===== config.mk =====
export PLATFORM = ihp-sg13g2
export DESIGN_NAME = ram_port_arbiter
export DESIGN_NICKNAME = d
export VERILOG_FILES = /design/src/rtl/ram_port_arbiter.sv
export SDC_FILE = /design/constraint.sdc
export NUM_CORES = 1
export LEC_CHECK = 0
export ABC_AREA = 1
export BUFFER_PORTS_ARGS = -buffer_cell sg13g2_buf_4
export CORE_UTILIZATION = 56
export DETAILED_ROUTE_END_ITERATION = 7
export PLACE_DENSITY_LB_ADDON = 0.1
export SLEW_MARGIN = 10
export SYNTH_ARGS = -nofsm -noshare
export SYNTH_HDL_FRONTEND = slang
export SYNTH_SLANG_ARGS = --single-unit

===== constraint.sdc =====
create_clock -name clk_i -period 2.9 [get_ports clk_i]
set_input_delay 0.145 -clock clk_i [delete_from_list [all_inputs] [get_ports clk_i]]
set_output_delay 0.145 -clock clk_i [all_outputs]
set_load 0.05 [all_outputs]

===== src/rtl/ram_port_arbiter.sv =====
// Grants one fetch (I) or load/store (D) request per cycle onto a single-port big-endian word RAM.
// Define RAM_ARB_RR_EN to replace fixed D-over-I priority with round-robin arbitration.
module ram_port_arbiter #(
   parameter int ADDR_WIDTH = 32,
   parameter int DATA_WIDTH = 32
) (
   input  logic                  clk_i,
   input  logic                  rst_n_i,
   input  logic                  i_req_i,
   input  logic [ADDR_WIDTH-1:0] i_addr_i,
   output logic                  i_gnt_o,
   output logic                  i_rvalid_o,
   output logic [DATA_WIDTH-1:0] i_rdata_o,
   input  logic                  d_req_i,
   input  logic                  d_we_i,
   input  logic [1:0]            d_size_i,
   input  logic [ADDR_WIDTH-1:0] d_addr_i,
   input  logic [DATA_WIDTH-1:0] d_wdata_i,
   output logic                  d_gnt_o,
   output logic                  d_rvalid_o,
   output logic [DATA_WIDTH-1:0] d_rdata_o,
   output logic                  d_err_o,
   output logic                  ram_we_o,
   output logic [ADDR_WIDTH-1:0] ram_addr_o,
   output logic [DATA_WIDTH-1:0] ram_data_o,
   input  logic [DATA_WIDTH-1:0] ram_data_i
);

   localparam logic [0:0] ST_IDLE   = 1'b0;
   localparam logic [0:0] ST_RMW_WR = 1'b1;
   localparam logic [ADDR_WIDTH-1:0] WORD_MASK = {{(ADDR_WIDTH-2){1'b1}}, 2'b00};

   function automatic logic is_misaligned(input logic [1:0] size, input logic [1:0] off);
      logic bad;
      case (size)
         2'b00:   bad = 1'b0;
         2'b01:   bad = off[0];
         2'b10:   bad = (off != 2'b00);
         default: bad = 1'b1;
      endcase
      return bad;
   endfunction

   // Big-endian lane merge: offset 0 is the most significant byte/half.
   function automatic logic [DATA_WIDTH-1:0] merge_word(input logic [DATA_WIDTH-1:0] old,
                                                        input logic [15:0] wdata,
                                                        input logic [1:0] off,
                                                        input logic [1:0] size);
      logic [DATA_WIDTH-1:0] w;
      w = old;
      if (size == 2'b00) begin
         case (off)
            2'b00:   w[31:24] = wdata[7:0];
            2'b01:   w[23:16] = wdata[7:0];
            2'b10:   w[15:8]  = wdata[7:0];
            default: w[7:0]   = wdata[7:0];
         endcase
      end else if (off[1]) begin
         w[15:0] = wdata;
      end else begin
         w[31:16] = wdata;
      end
      return w;
   endfunction

   logic [0:0]            state_r;
   logic [ADDR_WIDTH-1:0] rmw_addr_r;
   logic [DATA_WIDTH-1:0] rmw_data_r;
   logic                  i_rvalid_r;
   logic [DATA_WIDTH-1:0] i_rdata_r;
   logic                  d_rvalid_r;
   logic [DATA_WIDTH-1:0] d_rdata_r;
   logic                  d_err_r;
   logic                  pick_d_s;
   logic                  i_gnt_s;
   logic                  d_gnt_s;
   logic                  d_err_s;
   logic                  d_sub_s;
   logic                  ram_we_s;
   logic [ADDR_WIDTH-1:0] ram_addr_s;
   logic [DATA_WIDTH-1:0] ram_data_s;

`ifdef RAM_ARB_RR_EN
   logic last_d_r;

   // Round-robin: on a conflict the port that was not granted last wins.
   always_comb begin
      pick_d_s = d_req_i & ~(i_req_i & last_d_r);
   end

   // Remember which port took the most recent grant.
   always_ff @(posedge clk_i or negedge rst_n_i) begin
      if (!rst_n_i) begin
         last_d_r <= 1'b0;
      end else if (d_gnt_s) begin
         last_d_r <= 1'b1;
      end else if (i_gnt_s) begin
         last_d_r <= 1'b0;
      end
   end
`else
   assign pick_d_s = d_req_i;
`endif

   assign d_err_s = is_misaligned(d_size_i, d_addr_i[1:0]);
   assign d_sub_s = d_we_i & ~d_err_s & (d_size_i != 2'b10);

   // Grants are only issued from IDLE and never while reset is asserted.
   always_comb begin
      i_gnt_s = 1'b0;
      d_gnt_s = 1'b0;
      if (rst_n_i && (state_r == ST_IDLE)) begin
         d_gnt_s = pick_d_s;
         i_gnt_s = i_req_i & ~pick_d_s;
      end else begin
         i_gnt_s = 1'b0;
         d_gnt_s = 1'b0;
      end
   end

   // RAM address/write steering for the granted request or the pending merged write.
   always_comb begin
      ram_we_s   = 1'b0;
      ram_addr_s = {ADDR_WIDTH{1'b0}};
      ram_data_s = {DATA_WIDTH{1'b0}};
      if (state_r == ST_RMW_WR) begin
         ram_we_s   = 1'b1;
         ram_addr_s = rmw_addr_r;
         ram_data_s = rmw_data_r;
      end else if (d_gnt_s) begin
         ram_addr_s = d_addr_i & WORD_MASK;
         if (d_we_i && !d_err_s && (d_size_i == 2'b10)) begin
            ram_we_s   = 1'b1;
            ram_data_s = d_wdata_i;
         end else begin
            ram_we_s   = 1'b0;
         end
      end else if (i_gnt_s) begin
         ram_addr_s = i_addr_i & WORD_MASK;
      end else begin
         ram_we_s = 1'b0;
      end
   end

   // FSM and registered responses.
   always_ff @(posedge clk_i or negedge rst_n_i) begin
      if (!rst_n_i) begin
         state_r    <= ST_IDLE;
         rmw_addr_r <= {ADDR_WIDTH{1'b0}};
         rmw_data_r <= {DATA_WIDTH{1'b0}};
         i_rvalid_r <= 1'b0;
         i_rdata_r  <= {DATA_WIDTH{1'b0}};
         d_rvalid_r <= 1'b0;
         d_rdata_r  <= {DATA_WIDTH{1'b0}};
         d_err_r    <= 1'b0;
      end else begin
         i_rvalid_r <= i_gnt_s;
         if (i_gnt_s) begin
            i_rdata_r <= ram_data_i;
         end
         d_rvalid_r <= 1'b0;
         d_err_r    <= 1'b0;
         case (state_r)
            ST_IDLE: begin
               if (d_gnt_s && d_sub_s) begin
                  state_r    <= ST_RMW_WR;
                  rmw_addr_r <= d_addr_i & WORD_MASK;
                  rmw_data_r <= merge_word(ram_data_i, d_wdata_i[15:0], d_addr_i[1:0], d_size_i);
               end else if (d_gnt_s) begin
                  d_rvalid_r <= 1'b1;
                  d_err_r    <= d_err_s;
                  d_rdata_r  <= (d_we_i || d_err_s) ? {DATA_WIDTH{1'b0}} : ram_data_i;
               end
            end
            ST_RMW_WR: begin
               state_r    <= ST_IDLE;
               d_rvalid_r <= 1'b1;
               d_rdata_r  <= {DATA_WIDTH{1'b0}};
            end
            default: begin
               state_r <= ST_IDLE;
            end
         endcase
      end
   end

   assign i_gnt_o    = i_gnt_s;
   assign d_gnt_o    = d_gnt_s;
   assign i_rvalid_o = i_rvalid_r;
   assign i_rdata_o  = i_rdata_r;
   assign d_rvalid_o = d_rvalid_r;
   assign d_rdata_o  = d_rdata_r;
   assign d_err_o    = d_err_r;
   assign ram_we_o   = ram_we_s;
   assign ram_addr_o = ram_addr_s;
   assign ram_data_o = ram_data_s;

endmodule


**After elaboration in Yosys (flattened, before gate mapping)**

Cells that the tools add are included.

- Bits in registers: 130
- Output and inout port bits: 134

- Equality and inequality tests: 7
- Mux-type cells: 31
- Bitwise operators: 6
- Reduce and logical (&&, ||, !) cells: 12

Operators with widths:

| kind | count |
|---|---|
| 2-to-1 mux 32 bit | 10 |
| one-hot mux 32 bit (2 select lines) | 1 |
| 2-to-1 mux 16 bit | 2 |
| 2-to-1 mux 8 bit | 4 |
| 2-to-1 mux 1 bit | 11 |
| inequality test 2 bit (second input constant) | 3 |
| equality test 2 x 1 -> 1 bit (second input constant) | 2 |
| equality test 2 bit (second input constant) | 2 |
| logical AND 1 bit | 4 |
| logical NOT 2 bit | 2 |
| one-hot mux 1 bit (2 select lines) | 2 |
| AND reduction 2 bit | 2 |
| AND 1 bit | 3 |
| NOT 1 bit | 3 |
| one-hot mux 1 bit (3 select lines) | 1 |
| OR reduction 3 bit | 1 |
| nonzero test 2 bit | 1 |
| logical NOT 1 bit | 1 |
| logical OR 1 bit | 1 |

**Longest topological paths before layout**

Gate-level depths: netlist of run 1.

- Depth after elaboration: 8
- Mapped depth: 10
- Mapped depth without buffers: 8

**Worst setup path after synthesis of run 1**

Ideal clock, no wire load.

- Path type: register -> output
- Start: register state_r
- End: output port ram_data_o[10]
- Data arrival time: 1145 ps
- Path slack: 1610 ps
- Cell stages (with the launch flop): 8
- Cells stage by stage: dfrbpq_1 -> inv_2 -> nand3_1 -> nor2b_2 -> nand3_1 -> buf_1 -> buf_2 -> o21ai_1

- Longest elaborated chain between the ends: 5

RTL lines:

| element | line | RTL |
|---|---|---|
| start: declaration | 66 | `logic [0:0] state_r;` |
| start signal: assignment | 148 | `state_r <= ST_IDLE;` |
| start signal: assignment | 166 | `state_r <= ST_RMW_WR;` |
| start signal: assignment | 176 | `state_r <= ST_IDLE;` |
| NOT 1 bit (no line) | n/a |  |
| logical AND 1 bit | 112 | `if (rst_n_i && (state_r == ST_IDLE)) begin` |
| 2-to-1 mux 1 bit | 112 |  |
| 2-to-1 mux 32 bit | 130 | `end else if (d_gnt_s) begin` |
| 2-to-1 mux 32 bit * | 126 | `if (state_r == ST_RMW_WR) begin` |
| end: declaration | 25 | `output logic [DATA_WIDTH-1:0] ram_data_o,` |

Every way passes the cells marked *; elsewhere a longest branch is shown, timed or not.

**Worst setup path after layout of run 1**

- Start: register state_r
- End: output port ram_data_o[18]

The elaborated chain is that of the path after synthesis.

==> results of run 1 <==
## worst max-delay path, stage by stage (launching register included)
cell and delay, ps:
dfrbpq_1 260, inv_2 50, nand3_1 210, nor2b_2 110, nand3_1 380, buf_1 220
buf_1 180, o21ai_1 140, buf_4 160
## how the worst max path moves through the flow
stage,slack (ps),startpoint,end
2_1_floorplan,1610,state_r,ram_data_o[10]
3_3_place_gp,1110,state_r,ram_data_o[13]
3_5_place_dp,1060,state_r,ram_data_o[13]
4_1_cts,660,state_r,ram_data_o[13]
5_1_grt,500,state_r,ram_data_o[13]
6_report,680,state_r,ram_data_o[18]
## flip-flops by register name, summed over array words and instances (netlist names)
signal and flops:
i_rvalid_o 1, state_r 1, d_rvalid_o 1, i_rdata_o 32, d_err_o 1, rmw_addr_r 30
rmw_data_r 32, d_rdata_o 32
## repair_timing
item,4_1_cts,5_1_grt
hold endpoints to repair,36,0
hold buffers,33,0
gates resized for setup,0,0
## logic make-up after synthesis
family / synth area share
flip-flops: 0.477
AO/OA/AOI/OAI: 0.153
AND/OR/NAND/NOR: 0.275
other: 0.000544
buffers and inverters: 0.0948
## power by group through the flow
stage,clock (µW),sequential (µW),combinational [µW]
CTS,2320,2960,996
global route,2420,2990,1080
detailed placement,0,2980,954
global placement,0,2970,936
finish,2320,2970,1000
floorplan,0,3120,375
## layer usage
| layer | vias to the layer above | share of wire | track usage |
|---|---|---|---|
| Metal5 | - | 0.00059 | 0 |
| Metal4 | 5 | 0.048 | 0.00186 |
| Metal3 | 289 | 0.45 | 0.214 |
| Metal2 | 3834 | 0.51 | 0.355 |
| Metal1 | 4109 | - | - |
## area by class of cell
| cell class | instances | area, µm² |
|---|---|---|
| clock buffers | 49 | 1500 |
| fillers | 915 | 3920 |
| tie cells | 2 | 14.5 |
| flip-flops and latches | 130 | 6370 |
| repair buffers | 409 | 5180 |
| inverters | 106 | 584 |
| clock inverters | 2 | 10.9 |
| multi-input cells | 703 | 5710 |
## metrics by stage
step	power, µW	cells
after global routing	6480	1401
final	6290	1401
after CTS	6280	1401
after floorplan	3500	1009
after global placement	3910	1317
after detailed placement	3930	1317
## cell usage in the layout (no fill, tap or decap), types with 4 or more instances in the layout
| cell | instances |
|---|---|
| buf_16 | 16 |
| o21ai_1 | 127 |
| buf_4 | 264 |
| dfrbpq_1 | 130 |
| nand2_1 | 319 |
| buf_8 | 33 |
| nand3_1 | 65 |
| inv_2 | 4 |
| a21oi_1 | 79 |
| a22oi_1 | 16 |
| and2_1 | 15 |
| inv_1 | 104 |
| buf_1 | 112 |
| dlygate4sd3_1 | 33 |
| nor2_1 | 72 |
==> results.toml, run 1 <==
[sta]
whs_ps = 16.9
setup_viol = 0
finalCriticalPeriod_ps = 2220
tns_ps = 0
finalMaxSlewViolations = 0
worstMarginPinSlew_ps = 427
max_clock_freq_ghz = 0.450
slew_headroom = 0.830
fanout_violations = 1
finClkSkew_ps = 8.03
hold_viol = 0
rsz0062_at_grt = "no"
fin_crit_sh = 0.766
fin_ws_ps = 678

[clocking]
clk_latency_ps = 360
cts_buffers = 49
cts.sinks = 130
cts_tree = "done"
h-tree-depth = 5
cts_root_buf = "buf_8"
cts_buffer_depth = 3
cts_setup_buffers = 0
clkSlewWorstSetupHoldPaths_ps = 30

[logic_synthesis]
synth.most_common_cell = "nand2_1"
synth_flop_cell = "dfrbpq_1"
yosysTopAreaCellShare = 0.477
synth_cell_types = 19
synthCells = 1008
synth_seq_cells = 130
syn_area_um2 = 13400
ys_seq_area_frac = 0.477
yosys.area.top_type = "dfrbpq_1"
yosysWarnings = 1
yosys-top-cells-area = "dfrbpq_1, nand2_1, o21ai_1"
avgSynthCellArea_um2 = 13.2
synthTopCellsByCount = "nand2_1, dfrbpq_1, o21ai_1"

[grt]
grt_pass1_vias = 8128
antenna_found_initial = 0
grt_pass1_wl_mm = 57.3
grt_start_max_net_pins = 17
grt-ovfl-total = 0
track_usage = 0.139

[route]
drtPass1Iterations = 4
metal2_length_mm = 19.0
wl_metal4_mm = 1.82
ant_nets = 0
drt-total-wl_mm = 37.5
drcViolationCount = 0
wl_per_cell_um = 26.8
vias = 8237
first_iter_violations = 684
via_per_inst = 5.88
route.metal3.wl_mm = 16.7

[critical_path]
cp.required_ps = 2760
critical_path.startpoint_type = "register"
r2r_slack_ps = 1070
r2r-end = "rmw_addr_r[9]"
path_class = "register to primary output"
ff2ff_path_depth = 10
worstSetupEndpointType = "primary output"
r2r-start = "state_r"
critPathMaxFanout = 8
cp.arrival_ps = 2080

[finish]
drive_gt1_frac = 0.231
nNetsFinal = 1536
utilization = 0.832
syn_to_final_growth_pct = 45.1
fin_area_um2 = 19400
n_antenna_cell = 0

[power]
p_per_area_nw_per_um2 = 324
p_leak_uw = 0.429
power_frac_seq = 0.472
p_sw_frac = 0.224
ir_drop_mv = 4.57
clkPwrFrac = 0.369
combPwrFrac = 0.159
p_int_uw = 4880
p_sw_uw = 1410

[floorplanning]
fp.dieH_um = 189
die_w_um = 189
ioPinCount = 269
die_area_um2 = 35900
tap_cells = 0
core_area_um2 = 23300
rows = 40
initial_utilization = 0.573

[placed_design]
post-place-ws_ps = 1060
post_dp_cell_area_um2 = 17300
dpl.hpwl_mm = 28.6
globalplace.congestion = 0.559
io_buffers = 264

[run]
drv_cap = 0

[outcome]
violations = "fanout limit"
outcome = "complete, but fails checks"

[hold_path]
min-delay-start = "ram_data_i[24]"
hold_path_end = "i_rdata_o[24]"
hold_path_class = "input port to register"
hold-path-cell-count = 3
No activity file was read; power rests on OpenSTA's default activity.
==> run 2: changes to the inputs <==
CORE_UTILIZATION = 47   (was 56)
clock period = 1.83 ns   (was 2.9 ns; I/O delays follow)
==> run 2 against run 1 <==
The flow still finishes with violations (fanout limit). Sequential cell count unchanged. Utilization fell by 12 points. Via count fell by 1.1%. Clock power is 57% higher. Count of clock-buffer cells in the layout stayed put. Worst hold slack improved by 7.7 ps. Combinational power rose by 61%. Non-clock buffer count grew 38. Largest cell class unchanged. Highest routed layer unchanged.
==> results.toml, run 2 (synthesis results as in run 1) <==
[sta]
finClkSkew_ps = 2.30
setup_viol = 0
max_clock_freq_ghz = 0.587
finalCriticalPeriod_ps = 1700
rsz0062_at_grt = "no"
hold_viol = 0
fin_crit_sh = 0.931
fanout_violations = 1
slew_headroom = 0.884
tns_ps = 0
fin_ws_ps = 127
worstMarginPinSlew_ps = 290
finalMaxSlewViolations = 0

[floorplanning]
core_area_um2 = 27900
die_area_um2 = 41400
die_w_um = 204
ioPinCount = 269
tap_cells = 0
rows = 44
fp.dieH_um = 204
initial_utilization = 0.478

[critical_path]
cp.required_ps = 1740
crit_family = "buffers and inverters"
critPathMaxFanout = 7
r2r-start = "state_r"
crit_path_frequent_cell = "nand3_1"
crit_buf_inv = 4
cp-startpoint = "state_r"
worstSetupEndpointType = "primary output"
path_class = "register to primary output"
critPathMaxStageDelay_ps = 190
critical_path.startpoint_type = "register"
crit_chain = "inv_2 -> nand3_1 -> nor2b_2 -> nand3_1 -> buf_2 -> buf_1 -> o21ai_1 -> buf_4"
cp.arrival_ps = 1610
crit_slowest_cell = "dfrbpq_1"
r2r-end = "d_rdata_o[18]"
ff2ff_path_depth = 9
r2r_slack_ps = 360

[route]
drcViolationCount = 0
drtPass1Iterations = 4
first_iter_violations = 460
drt-total-wl_mm = 37.5
wl_per_cell_um = 26.1
via_per_inst = 5.66
vias = 8144
ant_nets = 0

[placed_design]
post-place-ws_ps = 297
io_buffers = 264
place_inst = 1327
globalplace.congestion = 0.563
dpl.hpwl_mm = 29.6

[grt]
grt_pass1_vias = 8239
grt_pass1_wl_mm = 57.4
grt-ovfl-total = 0
grt_start_max_net_pins = 17
antenna_found_initial = 0
track_usage = 0.122

[finish]
drive_gt1_frac = 0.229
nNetsFinal = 1574
final_common_cell = "nand2_1"
syn_to_final_growth_pct = 49.0
n_antenna_cell = 0
stdcell_count = 1439
layout_common_cells = "nand2_1, buf_4, dfrbpq_1, o21ai_1, buf_1"
utilization = 0.712

[clocking]
clkSlewWorstSetupHoldPaths_ps = 30
cts_root_buf = "buf_8"
cts.sinks = 130
clk_latency_ps = 370
cts_buffers = 49
cts_buffer_depth = 3
cts_tree = "done"
h-tree-depth = 5

[run]
drv_cap = 0

[hold_path]
hold_path_class = "input port to register"
hold-path-cell-count = 3
min-delay-start = "ram_data_i[9]"
hold_path_end = "i_rdata_o[9]"

[outcome]
violations = "fanout limit"
outcome = "complete, but fails checks"

[power]
p_leak_uw = 0.679
p_total_uw = 9950
p_per_area_nw_per_um2 = 500
ir_drop_mv = 10.2
-- run 2: metal layers --
| metal | routed length, µm | global-route usage | vias up |
|---|---|---|---|
| Metal1 | - | - | 4172 |
| Metal3 | 16800 | 0.191 | 195 |
| Metal2 | 19300 | 0.303 | 3773 |
| Metal4 | 1390 | 0.00581 | 4 |
| Metal5 | 3 | 0 | - |
-- run 2: worst max path at each step --
stage | end | slack, ps | cells past startpoint
floorplan | ram_data_o[10] | 590 | 7
global placement | d_rdata_o[12] | 340 | 9
detailed placement | d_rdata_o[18] | 300 | 9
CTS | ram_addr_o[20] | 20 | 9
global route | ram_data_o[13] | 20 | 8
finish | ram_data_o[0] | 130 | 8
-- run 2: layout make-up --
| type | count | area (µm²) |
|---|---|---|
| repair buffers | 447 | 5700 |
| clock buffers | 49 | 1500 |
| fillers | 1341 | 8040 |
| clock inverters | 2 | 10.9 |
| multi-input cells | 703 | 5720 |
| flip-flops and latches | 130 | 6370 |
| inverters | 106 | 586 |
| tie cells | 2 | 14.5 |
-- run 2: timing repair --
item | in CTS | in global routing
hold endpoints to repair | 61 | 0
hold buffers | 59 | 0
gates resized for setup | 0 | 4
setup buffers | 0 | 2
endpoints found under the setup margin | 0 | 24
-- run 2: where the power goes --
| group | internal [µW] | total, µW | switching, µW |
|---|---|---|---|
| sequential | 4510 | 4690 | 181 |
| combinational | 661 | 1610 | 950 |
| clock | 2590 | 3650 | 1060 |
| total | 7760 | 9950 | 2190 |
-- run 2: worst register-to-register path: stages, from the launching register on --
cell	delay [ps]
dfrbpq_1	190
inv_2	40
nand3_1	150
nor2b_2	100
nand3_1	240
nand2_2	150
buf_1	190
buf_1	180
nand2_1	70
nand2_1	50
-- run 2: stage by stage --
step / area [µm²] / hold slack (ps)
2_1_floorplan: 13400 / 189
3_3_place_gp: 17400 / 271
3_5_place_dp: 17400 / 274
4_1_cts: 19900 / 1.80
5_1_grt: 19900 / 9.79
6_report: 19900 / 24.6
==> run 3: changes to the inputs <==
ABC_AREA = not set   (was 1)
CORE_UTILIZATION = 52   (was 47)
CTS_BUF_LIST = sg13g2_buf_4   (was not set)
clock period = 1.6 ns   (was 1.83 ns; I/O delays follow)
==> run 3 against run 2 <==
The run ends with fanout limit, setup timing unresolved. Sequential cell count is the same. Total power shrank 7.1%. Via count shrank 20%. Critical path type unchanged. Final area shrank 7.5%. Non-clock buffer count shrank 5. Sequential share of layout area grew 2.6 points. Synthesized area shrank 12%. Die area shrank 17%.
==> results.toml, run 3 <==
[outcome]
outcome = "complete, but fails checks"
violations = "fanout limit, setup timing"

[grt]
grt_start_max_net_pins = 17
antenna_found_initial = 0
track_usage = 0.126
grtUsagemetal2 = 0.318
grt_use_metal4 = 0.00521
busiest_layer = "Metal2"
grt_pass1_vias = 6569
grt_use_metal3 = 0.194
grt-ovfl-total = 0
grt_pass1_wl_mm = 48.6

[sta]
max_clock_freq_ghz = 0.622
rsz0062_at_grt = "yes"
hold_viol = 0
finClkSkew_ps = 11.3
finalMaxSlewViolations = 0
fin_ws_ps = -6.85
slew_headroom = 0.782
fanout_violations = 1
finalCriticalPeriod_ps = 1610
worstMarginPinSlew_ps = 546
fin_crit_sh = 1.00
setup_viol = 1

[finish]
drive_gt1_frac = 0.318
fin_area_um2 = 18400
final_common_cell = "buf_4"
syn_to_final_growth_pct = 56.2
n_antenna_cell = 0
layout_common_cells = "buf_4, dfrbpq_1, o21ai_1, mux2_1, buf_1"
nNetsFinal = 1211

[critical_path]
cp.arrival_ps = 1530
ff2ff_path_depth = 8
worstSetupEndpointType = "primary output"
path_class = "register to primary output"
critical_path.startpoint_type = "register"
cp.required_ps = 1520
r2r_slack_ps = 230
critPathMaxFanout = 6

[clocking]
h-tree-depth = 5
cts_buffer_depth = 3
cts_root_buf = "buf_4"
clk_latency_ps = 390
cts_buffers = 49
cts.sinks = 130
cts_tree = "done"
clkSlewWorstSetupHoldPaths_ps = 40

[floorplanning]
die_w_um = 186
initial_utilization = 0.532
rows = 39
ioPinCount = 269
fp.dieH_um = 186
tap_cells = 0
core_area_um2 = 22100
die_area_um2 = 34400

[logic_synthesis]
syn_area_um2 = 11800
synth_cell_types = 27
ys_seq_area_frac = 0.540
synth_flop_cell = "dfrbpq_1"
yosysWarnings = 1
yosysTopAreaCellShare = 0.540
yosys-top-cells-area = "dfrbpq_1, mux2_1, o21ai_1"
synth_seq_cells = 130
yosys.area.top_type = "dfrbpq_1"
synth.most_common_cell = "dfrbpq_1"
avgSynthCellArea_um2 = 18.6
synthCells = 634
synthTopCellsByCount = "dfrbpq_1, o21ai_1, mux2_1"

[route]
first_iter_violations = 448
ant_nets = 0
drtPass1Iterations = 5
drt-total-wl_mm = 34.7
vias = 6540
drcViolationCount = 0
via_per_inst = 6.08
wl_per_cell_um = 32.3

[power]
p_leak_uw = 0.448
ir_drop_mv = 6.24
p_per_area_nw_per_um2 = 502

[placed_design]
post-place-ws_ps = 221
post_dp_cell_area_um2 = 15900
io_buffers = 264
dpl.hpwl_mm = 25.1
globalplace.congestion = 0.562

[hold_path]
hold-path-cell-count = 4
hold_path_class = "input port to register"

[run]
drv_cap = 0
## run 3: changes by cell type after synthesis, moves of 35 or more
cell	before	now
nand2_1	319	48
mux2_1	0	88
a21oi_1	79	3
nor2_1	72	3
nand3_1	65	0
inv_1	102	43
and2_1	15	72
a21o_1	0	42
o21ai_1	127	92
## run 3: final cells by class
cell class | instances | area [µm²]
clock inverters | 2 | 10.9
clock buffers | 49 | 711
flip-flops and latches | 130 | 6370
inverters | 44 | 243
repair buffers | 442 | 6350
fillers | 744 | 3730
multi-input cells | 407 | 4720
tie cells | 2 | 14.5
## run 3: worst max-delay path: stages, from the launching register on
cell and delay [ps]:
dfrbpq_2 200, nand3b_1 210, nor4_2 250, buf_8 160, buf_8 80, a21o_1 130, buf_8 110
## run 3: final timing paths
path | startpoint | endpoint
min reg2reg | rmw_addr_r[14] | rmw_addr_r[14]
max reg2reg | state_r | d_rdata_o[21]
min in group asynchronous | rst_n_i | d_err_o
min | d_wdata_i[14] | rmw_data_r[14]
max in group asynchronous | rst_n_i | rmw_data_r[0]
max | state_r | ram_data_o[29]
## run 3: per-layer routing
metal / part of all wire / wire length [µm]
Metal2: 0.54 / 18700
Metal3: 0.41 / 14400
Metal4: 0.046 / 1580
Metal5: 0.00092 / 32
## run 3: through the flow
| stage | TNS [ps] | hold WS, ps | total power (µW) | cells | utilization |
|---|---|---|---|---|---|
| 3_3_place_gp | 0 | 272 | 7070 | 938 | 0.718 |
| 2_1_floorplan | 0 | 177 | 6300 | 635 | - |
| 4_1_cts | 0 | 0.630 | 9160 | 1061 | 0.803 |
| 3_5_place_dp | 0 | 278 | 7120 | 938 | 0.718 |
| 6_report | -6.85 | 69.3 | 9240 | 1076 | 0.831 |
| 5_1_grt | -2820 | 49.8 | 9550 | 1076 | 0.831 |
## run 3: logic make-up (layout without fill, tap and decap cells)
kind of cell,count (synthesis),in the layout,share of synthesized area
AO/OA/AOI/OAI,175,175,0.156
AND/OR/NAND/NOR,144,144,0.109
flip-flops,130,130,0.540
buffers and inverters,96,537,0.0591
multiplexers,88,88,0.135
other,1,2,0.000616
## run 3: where the power goes
| group | internal (µW) | switching [µW] | total [µW] |
|---|---|---|---|
| clock network | 1120 | 861 | 1980 |
| logic | 895 | 1020 | 1910 |
| registers | 5130 | 216 | 5350 |
## run 3: repair_timing
action,in CTS,in global routing
pin swaps,1,33
endpoints found under the setup margin,49,56
setup buffers,3,10
hold endpoints to repair,121,10
hold buffers,69,5
resized for setup,8,56
